This design was run with modified .lib files in place of the original ASAP7 PDK's. Gate delays, capacitances and power were changed (see the excerpt below), so these are not the results of the original ASAP7. The PDK's .lef, .gds and wire RC files are unchanged.

$ cat src/rtl/stream_fetcher_pkg.sv
// Shared types and defaults for the stream fetcher.
// Optional macro STREAM_FETCHER_CHECK_EN (see stream_fetcher.sv) adds the err output.
package stream_fetcher_pkg;

    localparam int unsigned SF_ADDR_WIDTH  = 48;
    localparam int unsigned SF_DATA_WIDTH  = 64;
    localparam int unsigned SF_TAG_COUNT   = 4;
    localparam int unsigned SF_COUNT_WIDTH = 32;

    typedef enum logic [1:0] {
        IDLE,
        RUN,
        DRAIN
    } sf_state_t;

    // Ceiling log2, valid for the power-of-two tag counts used here (2..64).
    function automatic int unsigned sf_log2(input int unsigned value);
        int unsigned result;
        result = 0;
        for (int unsigned i = 1; i < value; i = i << 1) begin
            result++;
        end
        return result;
    endfunction

endpackage

$ cat src/rtl/stream_reorder_buf.sv
// Reorder buffer: one slot per tag, valid bit per slot, in-order head pointer.
// A write to the head slot is forwarded straight to the head outputs so a
// response can be emitted the cycle after it arrives.
module stream_reorder_buf #(
    parameter int unsigned TAG_COUNT  = 4,
    parameter int unsigned TAG_WIDTH  = 2,
    parameter int unsigned DATA_WIDTH = 64
) (
    input  logic                  clk,
    input  logic                  rst,
    input  logic                  wr_en,
    input  logic [TAG_WIDTH-1:0]  wr_tag,
    input  logic [DATA_WIDTH-1:0] wr_data,
    input  logic                  pop,
    output logic                  head_ready,
    output logic [DATA_WIDTH-1:0] head_data
);

    logic [DATA_WIDTH-1:0] mem [TAG_COUNT];
    logic [TAG_COUNT-1:0]  valid;
    logic [TAG_WIDTH-1:0]  head;
    logic                  wr_head;

    // Slot storage; contents are qualified by valid so no reset is needed.
    always_ff @(posedge clk) begin
        if (wr_en) begin
            mem[wr_tag] <= wr_data;
        end
    end

    // Valid bits and head pointer; a pop clears after a same-cycle write so a
    // forwarded head word is never left marked valid.
    always_ff @(posedge clk) begin
        if (rst) begin
            valid <= '0;
            head  <= '0;
        end else begin
            if (wr_en) begin
                valid[wr_tag] <= 1'b1;
            end
            if (pop) begin
                valid[head] <= 1'b0;
                head        <= head + TAG_WIDTH'(1);
            end
        end
    end

    // Head word selection with write-through forwarding.
    always_comb begin
        wr_head    = wr_en && (wr_tag == head);
        head_ready = valid[head] || wr_head;
        head_data  = valid[head] ? mem[head] : wr_data;
    end

endmodule

$ cat src/rtl/stream_fetcher.sv
// Stream fetcher: issues tagged sequential word reads, reorders responses and
// emits them in address order.
// Optional macro STREAM_FETCHER_CHECK_EN adds a sticky err output flagging
// pushes to tags that are not outstanding (or arriving while idle).
module stream_fetcher
    import stream_fetcher_pkg::*;
#(
    parameter int unsigned ADDR_WIDTH  = SF_ADDR_WIDTH,
    parameter int unsigned DATA_WIDTH  = SF_DATA_WIDTH,
    parameter int unsigned TAG_COUNT   = SF_TAG_COUNT,
    parameter int unsigned COUNT_WIDTH = SF_COUNT_WIDTH,
    localparam int unsigned TAG_WIDTH  = sf_log2(TAG_COUNT)
) (
    input  logic                   clk,
    input  logic                   rst,
    input  logic                   start,
    input  logic [ADDR_WIDTH-1:0]  start_addr,
    input  logic [COUNT_WIDTH-1:0] start_count,
    output logic                   req,
    input  logic                   req_stall,
    output logic [TAG_WIDTH-1:0]   req_tag,
    output logic [ADDR_WIDTH-1:0]  req_addr,
    input  logic                   push,
    input  logic [TAG_WIDTH-1:0]   push_tag,
    input  logic [DATA_WIDTH-1:0]  data,
    output logic                   out_push,
    output logic [DATA_WIDTH-1:0]  out_data,
    input  logic                   out_stall,
    output logic                   busy,
    output logic                   done
`ifdef STREAM_FETCHER_CHECK_EN
    ,
    output logic                   err
`endif
);

    localparam logic [TAG_WIDTH:0] TAG_FULL = (TAG_WIDTH + 1)'(TAG_COUNT);

    sf_state_t              state;
    sf_state_t              state_next;
    logic [COUNT_WIDTH-1:0] req_left;
    logic [COUNT_WIDTH-1:0] out_left;
    logic [TAG_WIDTH:0]     occ;
    logic [TAG_COUNT-1:0]   pend;
    logic                   start_go;
    logic                   start_zero;
    logic                   push_ok;
    logic                   pop;
    logic                   head_ready;
    logic [DATA_WIDTH-1:0]  head_data;

    // Control qualifiers shared by the FSM and the datapath.
    always_comb begin
        start_go   = start && (state == IDLE) && (start_count != '0);
        start_zero = start && (state == IDLE) && (start_count == '0);
        push_ok    = push && (state != IDLE) && pend[push_tag];
        pop        = head_ready && !out_stall;
    end

    // State register.
    always_ff @(posedge clk) begin
        if (rst) begin
            state <= IDLE;
        end else begin
            state <= state_next;
        end
    end

    // Next-state logic.
    always_comb begin
        state_next = state;
        unique case (state)
            IDLE:    if (start_go) state_next = RUN;
            RUN:     if (req && (req_left == COUNT_WIDTH'(1))) state_next = DRAIN;
            DRAIN:   if (out_left == '0) state_next = IDLE;
            default: state_next = IDLE;
        endcase
    end

    // FSM outputs; req counts both in-flight and buffered slots as used credit.
    always_comb begin
        req  = (state == RUN) && !req_stall && (occ < TAG_FULL);
        busy = (state != IDLE);
    end

    // Request/response bookkeeping and the registered output word.
    always_ff @(posedge clk) begin
        if (rst) begin
            req_tag  <= '0;
            req_addr <= '0;
            req_left <= '0;
            out_left <= '0;
            occ      <= '0;
            pend     <= '0;
            out_push <= 1'b0;
            out_data <= '0;
            done     <= 1'b0;
        end else begin
            out_push <= pop;
            if (pop) begin
                out_data <= head_data;
            end
            // out_left reaches zero on the edge that registers the last word,
            // so DRAIN with out_left==0 is exactly the cycle of the last out_push.
            done <= start_zero || ((state == DRAIN) && (out_left == '0));

            if (start_go) begin
                req_addr <= start_addr;
                req_left <= start_count;
                out_left <= start_count;
            end else begin
                if (req) begin
                    req_addr <= req_addr + ADDR_WIDTH'(1);
                    req_left <= req_left - COUNT_WIDTH'(1);
                end
                if (pop) begin
                    out_left <= out_left - COUNT_WIDTH'(1);
                end
            end

            if (req) begin
                req_tag       <= req_tag + TAG_WIDTH'(1);
                pend[req_tag] <= 1'b1;
            end
            if (push_ok) begin
                pend[push_tag] <= 1'b0;
            end

            unique case ({req, pop})
                2'b10:   occ <= occ + (TAG_WIDTH + 1)'(1);
                2'b01:   occ <= occ - (TAG_WIDTH + 1)'(1);
                default: occ <= occ;
            endcase
        end
    end

`ifdef STREAM_FETCHER_CHECK_EN
    // Sticky protocol error: push to a tag that is not outstanding.
    always_ff @(posedge clk) begin
        if (rst) begin
            err <= 1'b0;
        end else if (push && ((state == IDLE) || !pend[push_tag])) begin
            err <= 1'b1;
        end
    end
`endif

    stream_reorder_buf #(
        .TAG_COUNT  (TAG_COUNT),
        .TAG_WIDTH  (TAG_WIDTH),
        .DATA_WIDTH (DATA_WIDTH)
    ) u_rob (
        .clk        (clk),
        .rst        (rst),
        .wr_en      (push_ok),
        .wr_tag     (push_tag),
        .wr_data    (data),
        .pop        (pop),
        .head_ready (head_ready),
        .head_data  (head_data)
    );

endmodule
$ cat config.mk
export PLATFORM = asap7
export DESIGN_NAME = stream_fetcher
export DESIGN_NICKNAME = d
export VERILOG_FILES = /design/src/rtl/stream_fetcher_pkg.sv /design/src/rtl/stream_reorder_buf.sv /design/src/rtl/stream_fetcher.sv
export SDC_FILE = /design/constraint.sdc
export NUM_CORES = 1
export LEC_CHECK = 0
export ABC_AREA = 1
export BUFFER_PORTS_ARGS = -buffer_cell BUFx2_ASAP7_75t_R
export CORE_ASPECT_RATIO = 0.9
export CORE_MARGIN = 3
export CORE_UTILIZATION = 45
export CORNER = TC
export DETAILED_ROUTE_END_ITERATION = 10
export MAX_ROUTING_LAYER = M5
export PLACE_DENSITY = 0.68
export SLEW_MARGIN = 30
export SYNTH_ARGS = -nofsm -noshare
export SYNTH_HDL_FRONTEND = slang
export SYNTH_SLANG_ARGS = --single-unit
export TC_NLDM_LIB_FILES = /design/modified/asap7sc7p5t_AO_RVT_TT_nldm_211120.lib /design/modified/asap7sc7p5t_INVBUF_RVT_TT_nldm_220122.lib /design/modified/asap7sc7p5t_OA_RVT_TT_nldm_211120.lib /design/modified/asap7sc7p5t_SIMPLE_RVT_TT_nldm_211120.lib /design/modified/asap7sc7p5t_SEQ_RVT_TT_nldm_220123.lib
$ cat constraint.sdc
# times in ps, capacitances in fF
create_clock -name clk -period 280 [get_ports clk]
set_input_delay 84 -clock clk [delete_from_list [all_inputs] [get_ports clk]]
set_output_delay 84 -clock clk [all_outputs]
set_load 0.5 [all_outputs]
$ cat asap7_excerpts/config.mk
# From asap7/config.mk (excerpt)
# A value set with ?= is a default, which the design's own settings replace.
export DONT_USE_CELLS          = *x1p*_ASAP7* *xp*_ASAP7*
export DONT_USE_CELLS          += SDF* ICG*
export IO_PLACER_H             ?= M4
export IO_PLACER_V             ?= M5
export MIN_ROUTING_LAYER       ?= M2
export MIN_CLK_ROUTING_LAYER   ?= M4
export MAX_ROUTING_LAYER       ?= M7
$ cat asap7_excerpts/tech.lef
# From asap7/lef/asap7_tech_1x_201209.lef (excerpt)
LAYER M2
  TYPE ROUTING ;
  DIRECTION HORIZONTAL ;
  WIDTH 0.018 ;
  PITCH 0.045 0.036 ;
END M2
LAYER M3
  TYPE ROUTING ;
  DIRECTION VERTICAL ;
  PITCH 0.036 ;
  WIDTH 0.018 ;
END M3
LAYER M4
  TYPE ROUTING ;
  DIRECTION HORIZONTAL ;
  PITCH 0.048 ;
  WIDTH 0.024 ;
END M4
LAYER M5
  TYPE ROUTING ;
  DIRECTION VERTICAL ;
  PITCH 0.048 ;
  WIDTH 0.024 ;
END M5
LAYER M6
  TYPE ROUTING ;
  DIRECTION HORIZONTAL ;
  PITCH 0.064 ;
  WIDTH 0.032 ;
END M6
LAYER M7
  TYPE ROUTING ;
  DIRECTION VERTICAL ;
  PITCH 0.064 ;
  WIDTH 0.032 ;
  TYPE ROUTING ;
  DIRECTION VERTICAL ;
END M7
# From asap7/lef/asap7sc7p5t_28_R_1x_220121a.lef (excerpt)
SITE asap7sc7p5t
  CLASS CORE ;
  SIZE 0.054 BY 0.270 ;
END asap7sc7p5t
$ cat asap7_excerpts/setRC.tcl
# From asap7/setRC.tcl (excerpt)
# Resistance in kohm and capacitance in fF, per um of wire. Final timing uses extracted values instead.
set_layer_rc -layer M2 -resistance 4.62311E-02 -capacitance 1.84542E-01
set_layer_rc -layer M3 -resistance 3.63251E-02 -capacitance 1.53955E-01
set_layer_rc -layer M4 -resistance 2.03083E-02 -capacitance 1.89434E-01
set_layer_rc -layer M5 -resistance 1.93005E-02 -capacitance 1.71593E-01
set_layer_rc -layer M6 -resistance 1.18619E-02 -capacitance 1.76146E-01
set_layer_rc -layer M7 -resistance 1.25311E-02 -capacitance 1.47030E-01
set_wire_rc -signal -resistance 3.23151E-02 -capacitance 1.73323E-01
set_wire_rc -clock -resistance 5.13971E-02 -capacitance 1.44549E-01
$ cat asap7_excerpts/modified/cells.lib
/* modified .lib: these are not the original PDK's values */
/* Excerpt of the modified library that the flow read. It holds, for a selection of cell families,
   the type with the most total area after synthesis of run 1. Some cells of the worst setup path
   after synthesis of run 1 are included. Some of that path's arcs have their delay table, with only
   the index points near the path's slews and loads. Further tables are examples, with their first
   few index points only. Units and nominal conditions, the same in each file, are given once.
   Everything else is left out. */
/* /design/modified/asap7sc7p5t_AO_RVT_TT_nldm_211120.lib (modified) */
library (asap7sc7p5t_AO_RVT_TT_nldm_211120) {
  delay_model : table_lookup;
  capacitive_load_unit (1,ff);
  leakage_power_unit : "1pW";
  time_unit : "1ps";
  voltage_unit : "1V";
  nom_voltage : 0.7;
  lu_table_template (delay_template_7x7_x1) {
    variable_1 : input_net_transition;
    variable_2 : total_output_net_capacitance;
  }
  cell (AO21x1_ASAP7_75t_R) {
    area : 0.08748;
    leakage_power () {
      value : 77.6531;
    }
    pin (Y) {
      direction : output;
      function : "(A1 * A2) + (B)";
      timing () {
        related_pin : "A1";
        timing_sense : positive_unate;
        timing_type : combinational;
        cell_rise (delay_template_7x7_x1) {
          index_1 ("5, 10");
          index_2 ("0.72, 1.44, 2.88");
          values ( \
            "13.7994, 16.5078, 21.4294", \
            "14.7163, 17.4234, 22.3405" \
          );
        }
      }
    }
    pin (A1) {
      direction : input;
      capacitance : 0.494862;
    }
    pin (A2) {
      direction : input;
      capacitance : 0.507318;
    }
    pin (B) {
      direction : input;
      capacitance : 0.507956;
    }
  }
}
/* /design/modified/asap7sc7p5t_INVBUF_RVT_TT_nldm_220122.lib (modified) */
library (asap7sc7p5t_INVBUF_RVT_TT_nldm_211120) {
  lu_table_template (delay_template_7x7_x1) {
    variable_1 : input_net_transition;
    variable_2 : total_output_net_capacitance;
  }
  cell (BUFx2_ASAP7_75t_R) {
    area : 0.0729;
    leakage_power () {
      value : 65.4845;
    }
    pin (Y) {
      direction : output;
      function : "A";
      timing () {
        related_pin : "A";
        timing_sense : positive_unate;
        timing_type : combinational;
        cell_rise (delay_template_7x7_x1) {
          index_1 ("20, 40");
          index_2 ("2.88, 5.76, 11.52, 23.04");
          values ( \
            "23.9841, 29.643, 40.4575, 61.9619", \
            "29.1776, 34.8955, 45.7563, 67.2055" \
          );
        }
      }
    }
    pin (A) {
      direction : input;
      capacitance : 0.699905;
    }
  }
  cell (INVx1_ASAP7_75t_R) {
    area : 0.04374;
    leakage_power () {
      value : 44.5082;
    }
    pin (Y) {
      direction : output;
      function : "!A";
      timing () {
        related_pin : "A";
        timing_sense : negative_unate;
        timing_type : combinational;
        cell_rise (delay_template_7x7_x1) {
          index_1 ("10, 20");
          index_2 ("1.44, 2.88");
          values ( \
            "12.429, 18.5248", \
            "16.3374, 22.6461" \
          );
        }
      }
    }
    pin (A) {
      direction : input;
      capacitance : 0.533138;
    }
  }
}
/* /design/modified/asap7sc7p5t_OA_RVT_TT_nldm_211120.lib (modified) */
library (asap7sc7p5t_OA_RVT_TT_nldm_211120) {
  lu_table_template (delay_template_7x7_x1) {
    variable_1 : input_net_transition;
    variable_2 : total_output_net_capacitance;
  }
  power_lut_template (power_template_7x7_x1) {
    variable_1 : input_transition_time;
    variable_2 : total_output_net_capacitance;
  }
  cell (OA21x2_ASAP7_75t_R) {
    area : 0.10206;
    leakage_power () {
      value : 158.262;
    }
    pin (Y) {
      direction : output;
      function : "(A1 * B) + (A2 * B)";
      timing () {
        related_pin : "A1";
        timing_sense : positive_unate;
        timing_type : combinational;
        cell_rise (delay_template_7x7_x1) {
          index_1 ("5, 10");
          index_2 ("1.44, 2.88, 5.76");
          values ( \
            "18.9314, 22.2414, 27.9865", \
            "20.2964, 23.6042, 29.3422" \
          );
        }
      }
      internal_power () {
        related_pin : "B";
        when : "(!A1 * A2)";
        rise_power (power_template_7x7_x1) {
          index_1 ("5, 10, 20");
          index_2 ("1.44, 2.88");
          values ( \
            "0.231703, 0.2429", \
            "0.226764, 0.237623", \
            "0.221181, 0.226209" \
          );
        }
      }
    }
    pin (A1) {
      direction : input;
      capacitance : 0.488122;
    }
    pin (A2) {
      direction : input;
      capacitance : 0.514704;
    }
    pin (B) {
      direction : input;
      capacitance : 0.503936;
    }
  }
}
/* /design/modified/asap7sc7p5t_SIMPLE_RVT_TT_nldm_211120.lib (modified) */
library (asap7sc7p5t_SIMPLE_RVT_TT_nldm_211120) {
  lu_table_template (delay_template_7x7_x1) {
    variable_1 : input_net_transition;
    variable_2 : total_output_net_capacitance;
  }
  power_lut_template (power_template_7x7_x1) {
    variable_1 : input_transition_time;
    variable_2 : total_output_net_capacitance;
  }
  cell (AND2x2_ASAP7_75t_R) {
    area : 0.08748;
    leakage_power () {
      value : 95.863;
    }
    pin (Y) {
      direction : output;
      function : "(A * B)";
      timing () {
        related_pin : "A";
        timing_sense : positive_unate;
        timing_type : combinational;
        cell_rise (delay_template_7x7_x1) {
          index_1 ("5, 10, 20");
          index_2 ("1.44, 2.88");
          values ( \
            "19.4254, 23.0074", \
            "20.6363, 24.2075", \
            "22.944, 26.5091" \
          );
        }
      }
    }
    pin (A) {
      direction : input;
      capacitance : 0.439827;
    }
    pin (B) {
      direction : input;
      capacitance : 0.478953;
    }
  }
  cell (NAND2x1_ASAP7_75t_R) {
    area : 0.08748;
    leakage_power () {
      value : 51.0919;
    }
    pin (Y) {
      direction : output;
      function : "(!A) + (!B)";
      timing () {
        related_pin : "A";
        timing_sense : negative_unate;
        timing_type : combinational;
        cell_rise (delay_template_7x7_x1) {
          index_1 ("5, 10, 20");
          index_2 ("0.72, 1.44");
          values ( \
            "6.22626, 8.00478", \
            "7.2555, 9.0924", \
            "9.45042, 11.2527" \
          );
        }
      }
      internal_power () {
        related_pin : "B";
        rise_power (power_template_7x7_x1) {
          index_1 ("5, 10");
          index_2 ("0.72, 1.44, 2.88");
          values ( \
            "0.296659, 0.30846, 0.318018", \
            "0.284989, 0.294234, 0.304929" \
          );
        }
      }
    }
    pin (A) {
      direction : input;
      capacitance : 1.00008;
    }
    pin (B) {
      direction : input;
      capacitance : 1.00023;
    }
  }
  cell (NOR2x1_ASAP7_75t_R) {
    area : 0.08748;
    leakage_power () {
      value : 60.7265;
    }
    pin (Y) {
      direction : output;
      function : "(!A * !B)";
      timing () {
        related_pin : "A";
        timing_sense : negative_unate;
        timing_type : combinational;
        cell_rise (delay_template_7x7_x1) {
          index_1 ("5, 10, 20");
          index_2 ("0.72, 1.44, 2.88");
          values ( \
            "7.50189, 9.76969, 14.2373", \
            "8.71725, 11.003, 15.4938", \
            "10.6469, 13.1903, 17.7052" \
          );
        }
      }
    }
    pin (A) {
      direction : input;
      capacitance : 1.21165;
    }
    pin (B) {
      direction : input;
      capacitance : 1.23079;
    }
  }
  cell (OR3x1_ASAP7_75t_R) {
    area : 0.08748;
    leakage_power () {
      value : 44.4539;
    }
    pin (Y) {
      direction : output;
      function : "(A) + (B) + (C)";
    }
    pin (A) {
      direction : input;
      capacitance : 0.66249;
    }
    pin (B) {
      direction : input;
      capacitance : 0.619429;
    }
    pin (C) {
      direction : input;
      capacitance : 0.61975;
    }
  }
  cell (OR4x1_ASAP7_75t_R) {
    area : 0.10206;
    pin (Y) {
      direction : output;
      function : "(A) + (B) + (C) + (D)";
      timing () {
        related_pin : "D";
        timing_sense : positive_unate;
        timing_type : combinational;
        cell_fall (delay_template_7x7_x1) {
          index_1 ("5, 10, 20");
          index_2 ("1.44, 2.88");
          values ( \
            "22.8171, 26.5125", \
            "23.376, 27.0708", \
            "24.4317, 28.1262" \
          );
        }
      }
    }
    pin (A) {
      direction : input;
      capacitance : 0.667716;
    }
    pin (B) {
      direction : input;
      capacitance : 0.618078;
    }
    pin (C) {
      direction : input;
      capacitance : 0.61351;
    }
    pin (D) {
      direction : input;
      capacitance : 0.6353;
    }
  }
  cell (XOR2x2_ASAP7_75t_R) {
    area : 0.16038;
    leakage_power () {
      value : 201.008;
    }
    pin (Y) {
      direction : output;
      function : "(A * !B) + (!A * B)";
      timing () {
        related_pin : "A";
        timing_sense : positive_unate;
        timing_type : combinational;
        when : "!B";
        cell_rise (delay_template_7x7_x1) {
          index_1 ("5, 10, 20");
          index_2 ("1.44, 2.88, 5.76");
          values ( \
            "22.1734, 25.9339, 32.3788", \
            "23.3346, 27.0925, 33.5373", \
            "25.4876, 29.2281, 35.6504" \
          );
        }
      }
    }
    pin (A) {
      direction : input;
      capacitance : 1.2063;
    }
    pin (B) {
      direction : input;
      capacitance : 1.27336;
    }
  }
}
/* /design/modified/asap7sc7p5t_SEQ_RVT_TT_nldm_220123.lib (modified) */
library (asap7sc7p5t_SEQ_RVT_TT_nldm_220123) {
  lu_table_template (delay_template_7x7) {
    variable_1 : input_net_transition;
    variable_2 : total_output_net_capacitance;
  }
  power_lut_template (passive_power_template_7x1) {
    variable_1 : input_transition_time;
  }
  cell (DFFHQNx1_ASAP7_75t_R) {
    area : 0.2916;
    leakage_power () {
      value : 209.061;
    }
    pin (QN) {
      direction : output;
      function : "IQN";
      timing () {
        related_pin : "CLK";
        timing_sense : non_unate;
        timing_type : rising_edge;
        cell_rise (delay_template_7x7) {
          index_1 ("5, 10");
          index_2 ("0.72, 1.44, 2.88");
          values ( \
            "43.1348, 47.6178, 54.9193", \
            "44.7224, 49.2105, 56.5136" \
          );
        }
      }
    }
    pin (CLK) {
      direction : input;
      capacitance : 0.59342;
      internal_power () {
        when : "(!D * !QN)";
        fall_power (passive_power_template_7x1) {
          index_1 ("5, 10, 20");
          values ( \
            "0.866494, 0.861312, 0.852404" \
          );
        }
      }
    }
    pin (D) {
      direction : input;
      capacitance : 0.698528;
    }
    ff (IQN,IQNN) {
      clocked_on : "CLK";
      next_state : "!D";
    }
  }
}
The following results are with the modified .lib, not the original.
After elaboration in Yosys (flattened, before gate mapping)
Memories as Yosys holds them, arrays and structs flattened. A register that Yosys moved wholly into a read port is not among the register bits. Index checks and enable logic that the tools add are counted.

Register bits after elaboration: 195. Output and inout bits: 118. Logic and storage cells: 101. Memories kept: 1. Bits in writable memories: 256.

Add/subtract/negate cells: 7. Multiplexer cells: 32. Order comparisons: 7. Bitwise gates (word level): 6. Reduce and logical (&&, ||, !) cells: 27. Equality and inequality tests: 9.

Memories: u_rob.mem (words 4, bits a word 64, rd ports 1, clocked after Yosys merged registers in 1, wr ports 1, RTL line stream_reorder_buf.sv:19) `logic [DATA_WIDTH-1:0] mem [TAG_COUNT];`.

Operators with widths (number): 32-bit 2-to-1 mux (4); 48-bit 2-to-1 mux (2); 32-bit logical NOT (2); 64-bit 2-to-1 mux (1); 32-bit by 1-bit subtractor with 32-bit output (second input constant) (2); 48-bit by 1-bit adder with 48-bit output (second input constant) (1); 32-bit by 1-bit equality test with 1-bit output (second input constant) (1); 32-bit nonzero test (1); 4-bit 2-to-1 mux (6); 1-bit logical AND (14); 2-bit 2-to-1 mux (5); 2-bit by 3-bit less-than comparator with 1-bit output (second input constant) (3); 4-bit AND (2); 4-bit NOT (2); 4-bit OR (2); 2-bit nonzero test (4); 1-bit 2-to-1 mux (7); 1-bit demux with 2-bit select (3); 2-bit by 1-bit greater-or-equal comparator with 1-bit output (second input constant) (3); 2-bit != test (second input constant) (3); 2-bit case mux with 3 select lines (1); 3-bit case mux with 2 select lines (1); 2-bit by 1-bit adder with 2-bit output (second input constant) (2); 1-bit binary-select mux with 2-bit select (2); other kinds (10) (14).

Longest topological paths before layout
Gate-level depths: netlist of run 1.

Depth in word-level cells: 9. Depth in mapped cells: 13. Gate-level depth less buffers: 13.

Modules after synthesis
From an unflattened synthesis of run 1, not the netlist that was laid out.

Cells, all modules: 3201. Area, all modules: 406.359 µm².

Modules (own cells, without submodules): stream_reorder_buf (area each 218.962 µm², times used 1, cells an instance 1581); stream_fetcher (area each 187.397 µm², times used 1, cells an instance 1620).

Least setup slack after synthesis of run 1
OpenSTA, ideal clock, no wires.

Path type: input to output. Start point: input port req_stall. End point: output port req. Arrival: 200.7 ps. Buffers on the path: 2. Required time: 196.0 ps. Setup slack: -4.7 ps. Cell stages on the path: 4. Path through: OR4x1 -> INVx1 -> BUFx2 -> BUFx2.

Cells in the longest elaborated chain, start to end: 3.

Ends and longest elaborated chain: start: declaration (RTL line stream_fetcher.sv:20) `input logic req_stall,`; 1-bit logical NOT (RTL line stream_fetcher.sv:82) `req = (state == RUN) && !req_stall && (occ < TAG_FULL);`; 1-bit logical AND (2 in series) (RTL line stream_fetcher.sv:82); end: declaration (RTL line stream_fetcher.sv:19) `output logic req,`.

Every way passes these cells.

Final worst setup path of run 1
Start point: register occ[2]. End point: output port req.

Cells in the longest elaborated chain, start to end: 2.

Ends and longest elaborated chain: start: declaration (RTL line stream_fetcher.sv:43) `logic [TAG_WIDTH:0] occ;`; start signal: assignment (RTL line stream_fetcher.sv:130) `2'b10: occ <= occ + (TAG_WIDTH + 1)'(1);`; start signal: assignment (RTL line stream_fetcher.sv:131) `2'b01: occ <= occ - (TAG_WIDTH + 1)'(1);`; 3-bit less-than comparator (RTL line stream_fetcher.sv:82); 1-bit logical AND (RTL line stream_fetcher.sv:82).

Every way passes these cells.

Cells and area after synthesis of run 1, for the excerpt's cell types
Cells by type: DFFHQNx1 (number 453, total area 132.095 µm²); NAND2x1 (number 538, total area 47.064 µm²); OA21x2 (number 411, total area 41.947 µm²); AO21x1 (number 358, total area 31.318 µm²); OR3x1 (number 161, total area 14.084 µm²); INVx1 (number 315, total area 13.778 µm²); BUFx2 (number 143, total area 10.425 µm²); NOR2x1 (number 65, total area 5.686 µm²); OR4x1 (number 47, total area 4.797 µm²); XOR2x2 (number 26, total area 4.170 µm²); AND2x2 (number 6, total area 0.525 µm²); other types (17) (number 407, total area 48.114 µm²); total (number 2930, total area 354.002 µm²).

Worst setup path after synthesis of run 1, arc by arc
OpenSTA, ideal clock, no wires.

Path type: input to output. Arrival at the input port: 84.0 ps.

Arcs: OR4x1 (pins D to Y, transitions fall to fall, input transition 0.0 ps, output load 2.63 fF, cell delay 25.3 ps); INVx1 (pins A to Y, transitions fall to rise, input transition 15.2 ps, output load 2.35 fF, cell delay 18.4 ps); BUFx2 (pins A to Y, transitions rise to rise, input transition 25.7 ps, output load 6.15 fF, cell delay 31.9 ps); BUFx2 (pins A to Y, transitions rise to rise, input transition 28.9 ps, output load 10.59 fF, cell delay 41.1 ps).

Arrival: 200.7 ps. Required time: 196.0 ps. Setup slack: -4.7 ps.

The following results are with the modified .lib, not the original.
==> qor.csv, run 1 <==
stage,metric,value,unit
finish,area_growth_syn_to_layout,14.5,%
run_status,violations,negative setup slack,
die,die_w,35.6,µm
die,core_area,774,µm²
run_status,status,finished with violations,
worst_setup_path,cp_num_buf_inv,3,
global_route,grt_pass1_wl,13.4,mm
timing,rsz0062_at_grt,yes,
worst_setup_path,max_stage_delay,55,ps
synth,netlist_instances,2930,
clock_network,h-tree-depth,1,
placed_design,place_area,381,µm²
die,dieArea,1160,µm²
power,leakage,300,nW
clock_network,cts_tree,done,
clock_network,root_buffer,BUFx8,
global_route,grt_pass1_vias,24100,
synth,syn_avg_cell_area,0.121,µm²
worst_setup_path,arrival,220,ps
worst_setup_path,worstPathRequired,196,ps
timing,period_share,109,%
die,row_count,97,
clock_network,cts_buffer_depth,3,
power,vdd_drop_max,0.00617,V
worst_setup_path,r2r_setup_slack,-9,ps
synth,ys_seq_area_share,37.3,%
finish,post-route-cell-area,405,µm²
worst_setup_path,path_max_fanout,2,
timing,skew,13.0,ps
finish,fillers,3932,
synth,syn_nets,3082,
worst_setup_path,end_kind,output pin,
timing,setup_ws,-24.2,ps
timing,hold_viol,0,
drt,drtAntennaViolNets,0,
placed_design,dp_hpwl,6.47,mm
drt,routedWlPerCell,2.53,µm
synth,synth_seq_cells,453,
worst_setup_path,critPathKind,reg -> out,
drt,wirelength,8.99,mm
finish,final_common_cell,NAND2x1,
die,die_h,32.6,µm
finish,antennaDiodeCount,0,
finish,layout_common_cells,"NAND2x1, DFFHQNx1, OA21x2",
placed_design,place_inst,3387,
global_route,grt.overflow.total,0,
clock_network,clkLatencyLatePin,98,ps
power,powerDensity,14000,nW/µm²
flow_run,cap_violations,0,
timing,setup_viol,37,
synth,ys_top_cells_by_area,"DFFHQNx1, NAND2x1, OA21x2",
finish,final_core_util,52.4,%
worst_setup_path,crit_family,flip-flops,
placed_design,place.port_buffers,269,
clock_network,clk_pin_slew,30,ps
drt,drc,0,
worst_setup_path,cp_cell_sequence,INVx2 -> OR4x2 -> INVx4 -> BUFx6f,
worst_setup_path,cpMaxStageDelayCell,DFFHQNx1,
timing,final_max_slew_viol_count,0,
timing,relSlewSlack,55.4,%
synth,synthesis.area,354,µm²
drt,dr.first_iter.drc_count,466,
finish,layout.nets,3450,
clock_network,clock-sinks,453,
drt,via_per_inst,7.46,
placed_design,routabilityCongestion,0.633,
clock_network,cts_made_buffers,23,
drt,dr.pass1.iters,4,
synth,ys_warn_count,1,
drt,vias,26500,
timing,fin_crit,304,ps
worst_setup_path,worstSetupStartpointType,flop,
min_path,hold_class,in -> reg,
finish,stdcell_count,3557,
synth,yosysTopAreaCellShare,37.3,%
finish,layout-drive-gt1-share,33.9,%
timing,timing.fmax,3290,MHz
synth,synth_cell_types,28,
timing,tightest_slew,143,ps
timing,fin_tns_setup,-240,ps
synth,yosys.area.top_type,DFFHQNx1,
global_route,grt_max_degree,72,
die,io_pins,270,
die,start_util,45.8,%
global_route,track_usage,11.4,%
[power by group]
group	switching (mW)	internal, mW
Clock	0.830	0.810
Sequential	0.0681	3.07
Combinational	0.424	0.492
Total	1.32	4.37
[metrics by stage]
step / setup WS [ps] / power, mW / hold WS, ps
finish: -24.2 / 5.70 / 6.74
global route: -34.1 / 5.80 / 2.48
CTS: -30.9 / 5.70 / 0.894
detailed placement: -15.4 / 4.10 / 52.8
global placement: -14.5 / 4.08 / 51.9
floorplan: 2.26 / 3.90 / 49.4
[timing repair]
item	in CTS	in global routing
setup buffers	73	34
gates resized for setup	70	59
gates cloned	0	7
hold buffers	17	0
hold endpoints to repair	17	0
setup endpoints to repair	55	216
pin swaps	1	16
[registers in the layout, indices dropped and copies added (netlist names), 2 cells and up, named ones only]
register     count
req_left        32
req_addr        48
out_data        64
u_rob.head       2
u_rob.mem      256
pend             4
occ              3
state            2
out_left        32
u_rob.valid      4
req_tag          2
[synthesized netlist by cell type (all sizes together)]
master / instances
AOI221: 1
INV: 324
NAND3: 49
NOR2: 65
DFFHQN: 453
OA211: 1
NAND2: 542
OR3: 161
OR2: 22
BUF: 189
XNOR2: 5
AOI21: 113
OR4: 47
XOR2: 26
OR5: 2
AO21: 358
OA21: 411
OAI21: 146
AND3: 6
AOI22: 1
AND2: 7
AO31: 1
[cell families after synthesis]
group,Yosys count,synth area share (%)
AND/OR/NAND/NOR,901,23.6
buffers and inverters,513,8.29
XOR/XNOR,31,1.40
flip-flops,453,37.3
AO/OA/AOI/OAI,1032,29.4
[metal layers]
metal,wire length [µm],vias to the layer above,global-route usage [%],part of all wire [%]
M7,0,-,-,0
M6,0,0,-,0
M5,480,0,2.65,5.3
M4,804,253,2.21,8.9
M3,4190,1361,17.4,47
M2,3510,14600,20.4,39
M1,-,10400,-,-
[path summary, 6_finish.rpt]
kind,start,endpoint,cells after the start
worst min-delay path,data[23],u_rob.mem[1][23],2
worst max register to register,u_rob.head[0],out_left[11],12
worst min register to register,req_left[22],req_left[22],2
worst max-delay path,occ[2],req,4
[worst register-to-register path, delay by kind of cell, from the launching register on]
| kind | cells | stage delay [ps] |
|---|---|---|
| AOI/OAI and AO/OA | 3 | 31 |
| buffers and inverters | 5 | 106 |
| DFF | 1 | 74 |
| and+or+nand+nor | 4 | 55 |
[final cells by class]
cell class / count / area [µm²] / area share, %
clock buffers: 26 / 7.46 / 1.84
clock inverters: 15 / 2.70 / 0.665
inverters: 324 / 15.0 / 3.71
multi-input cells: 1964 / 193 / 47.6
flip-flops and latches: 453 / 132 / 32.6
well taps: 243 / 7.09 / 1.75
repair buffers: 532 / 47.7 / 11.8
(Power assumes the default switching activity.)
==> run 2: changes to the inputs <==
Settings changed: PLACE_DENSITY 0.68 to 0.65.
Clock period 280 ps to 330 ps, I/O delays scaled along.
The following results are with the modified .lib, not the original.
==> run 2 against run 1 <==
Against the previous run: the flow now finishes without violations; cell count is 5.4% lower; clock skew rose by 1.7 ps; hold slack improved by 8.4 ps; sequential power shrank 15%; combinational power fell by 26%; critical path type unchanged.
==> qor.csv, run 2 (synthesized netlist as in run 1, its figures left out) <==
stage,metric,value,unit,change
drt,vias,25700,,was 26.5k
run_status,status,"complete, no violations",,was finished with violations
die,start_util,45.8,%,unchanged
worst_setup_path,cp_num_buf_inv,2,,was 3
worst_setup_path,max_stage_delay,76,ps,was 55 ps
timing,setup_viol,0,,was 37
power,powerDensity,12400,nW/µm²,was 14000 nW/µm²
power,leakage,282,nW,was 300 nW
finish,layout.nets,3258,,was 3450
clock_network,cts_made_buffers,23,,unchanged
clock_network,clkLatencyLatePin,101,ps,was 98 ps
worst_setup_path,ff2ff_path_depth,7,,was 12
global_route,grt_pass1_wl,13.1,mm,was 13.4 mm
timing,fin_tns_setup,0,ps,was -240 ps
placed_design,routabilityCongestion,0.624,,was 0.633
die,row_count,97,,unchanged
worst_setup_path,worstPathRequired,231,ps,was 196 ps
drt,routedWlPerCell,2.58,µm,was 2.53 µm
worst_setup_path,end_kind,output pin,,unchanged
timing,fin_crit,323,ps,
finish,largestRegisters,"u_rob.mem x256, out_data x64, req_addr x48",,unchanged
min_path,hold_class,in -> reg,,unchanged
finish,fillers,3927,,was 3932
worst_setup_path,cp_cell_sequence,INVx1 -> BUFx2,,was INVx2 -> OR4x2 -> INVx4 -> BUFx6f
placed_design,place.port_buffers,269,,unchanged
global_route,grt.busiest_layer,M2,,unchanged
timing,setup_ws,6.97,ps,was -24.2 ps
power,vdd_drop_max,0.00672,V,was 0.00617 V
drt,wirelength,8.68,mm,was 8.99 mm
drt,via_per_inst,7.63,,was 7.46
drt,drtAntennaViolNets,0,,unchanged
finish,largest-register,u_rob.mem,,unchanged
finish,final_core_util,49.8,%,was 52.4%
die,io_pins,270,,unchanged
worst_setup_path,path_max_fanout,9,,was 2
timing,rsz0062_at_grt,no,,was yes
clock_network,clk_pin_slew,23,ps,was 30 ps
placed_design,place_ws,10.2,ps,was -15.4 ps
finish,area_growth_syn_to_layout,8.88,%,was 14.5%
global_route,grt_max_degree,97,,was 72
timing,relSlewSlack,34.4,%,was 55.4%
die,core_area,774,µm²,unchanged
placed_design,dp_hpwl,6.17,mm,was 6.47 mm
worst_setup_path,worstSetupStartpointType,flop,,unchanged
finish,antennaDiodeCount,0,,unchanged
clock_network,root_buffer,BUFx8,,unchanged
timing,timing.fmax,3100,MHz,
finish,layout_common_cells,"NAND2x1, DFFHQNx1, OA21x2",,unchanged
timing,tightest_slew,210,ps,was 143 ps
die,die_h,32.6,µm,unchanged
clock_network,cts_tree,done,,unchanged
clock_network,hold_buffers,0,,was 17
worst_setup_path,cp.depth,2,,was 4
global_route,track_usage,11.2,%,was 11.4%
global_route,grt_pass1_vias,23200,,was 24.1k
die,dieArea,1160,µm²,unchanged
finish,layout-drive-gt1-share,28.2,%,was 33.9%
clock_network,clock-sinks,453,,unchanged
finish,largest_register_ffs,256,,unchanged
timing,fin_hold_ws,15.1,ps,was 6.74 ps
drt,dr.pass1.iters,4,,unchanged
timing,final_max_slew_viol_count,0,,unchanged
global_route,globalRoutem2Util,20.5,%,was 20.4%
drt,drc,0,,unchanged
global_route,use_m4,2.24,%,was 2.21%
timing,skew,14.6,ps,was 13.0 ps
min_path,holdPathStages,3,,was 2
timing,hold_viol,0,,unchanged
worst_setup_path,cpMaxStageDelayCell,DFFHQNx2,,was DFFHQNx1
clock_network,cts_buffer_depth,3,,unchanged
clock_network,h-tree-depth,1,,unchanged
finish,final_common_cell,NAND2x1,,unchanged
worst_setup_path,critPathKind,reg -> out,,unchanged
timing,period_share,97.9,%,
global_route,m3_usage,16.8,%,was 17.4%
flow_run,cap_violations,0,,unchanged
drt,dr.first_iter.drc_count,483,,was 466
worst_setup_path,arrival,224,ps,was 220 ps
global_route,grt.overflow.total,0,,unchanged
worst_setup_path,crit_family,flip-flops,,unchanged
die,die_w,35.6,µm,unchanged
run 2: cell types whose count changed in the layout (fill, tap and decap cells not counted), sizes merged:
cell     delta
CKINVDC     -2
BUF       -190
run 2: final cells by class:
class / count / area [µm²] / area share (%)
clock buffers: 28 / 7.84 / 2.04
clock inverters: 13 / 2.14 / 0.556
inverters: 324 / 14.5 / 3.76
multi-input cells: 1964 / 193 / 50.0
flip-flops and latches: 453 / 132 / 34.3
well taps: 243 / 7.09 / 1.84
repair buffers: 340 / 29.1 / 7.55
run 2: per-stage QoR:
stage	power [mW]	cell area, µm²	instances
5_1_grt	4.87	385	3365
3_3_place_gp	3.44	375	3317
3_5_place_dp	3.45	375	3317
6_report	4.77	385	3365
2_1_floorplan	3.31	354	2930
4_1_cts	4.79	385	3362
run 2: where the power goes:
group | internal (mW) | switching (mW)
logic | 0.352 | 0.328
registers | 2.61 | 0.0693
clock network | 0.715 | 0.703
total | 3.67 | 1.10
run 2: metal layers:
layer,routed length [µm],vias up,part of all wire [%]
M7,0,-,0
M6,0,0,0
M5,432,0,5.0
M4,795,265,9.2
M3,3970,1345,46
M2,3480,14100,40
M1,-,9996,-
run 2: what timing repair did:
| action | in CTS | in global routing |
|---|---|---|
| gates cloned | 0 | 0 |
| setup buffers | 4 | 3 |
| pin swaps | 1 | 0 |
| resized for setup | 6 | 3 |
| setup endpoints to repair | 4 | 5 |
run 2: worst min-delay path: stages:
cell,delay (ps)
BUFx2,15
OAI21x1,10
AOI21x1,7
run 2: final timing paths:
check	slack [ps]	endpoint	start
min	15	req_addr[44]	start_addr[44]
min reg2reg	52	u_rob.valid[3]	u_rob.valid[3]
max reg2reg	12	u_rob.mem[1][53]	state[1]
max	7	req_addr[36]	req_addr[36]
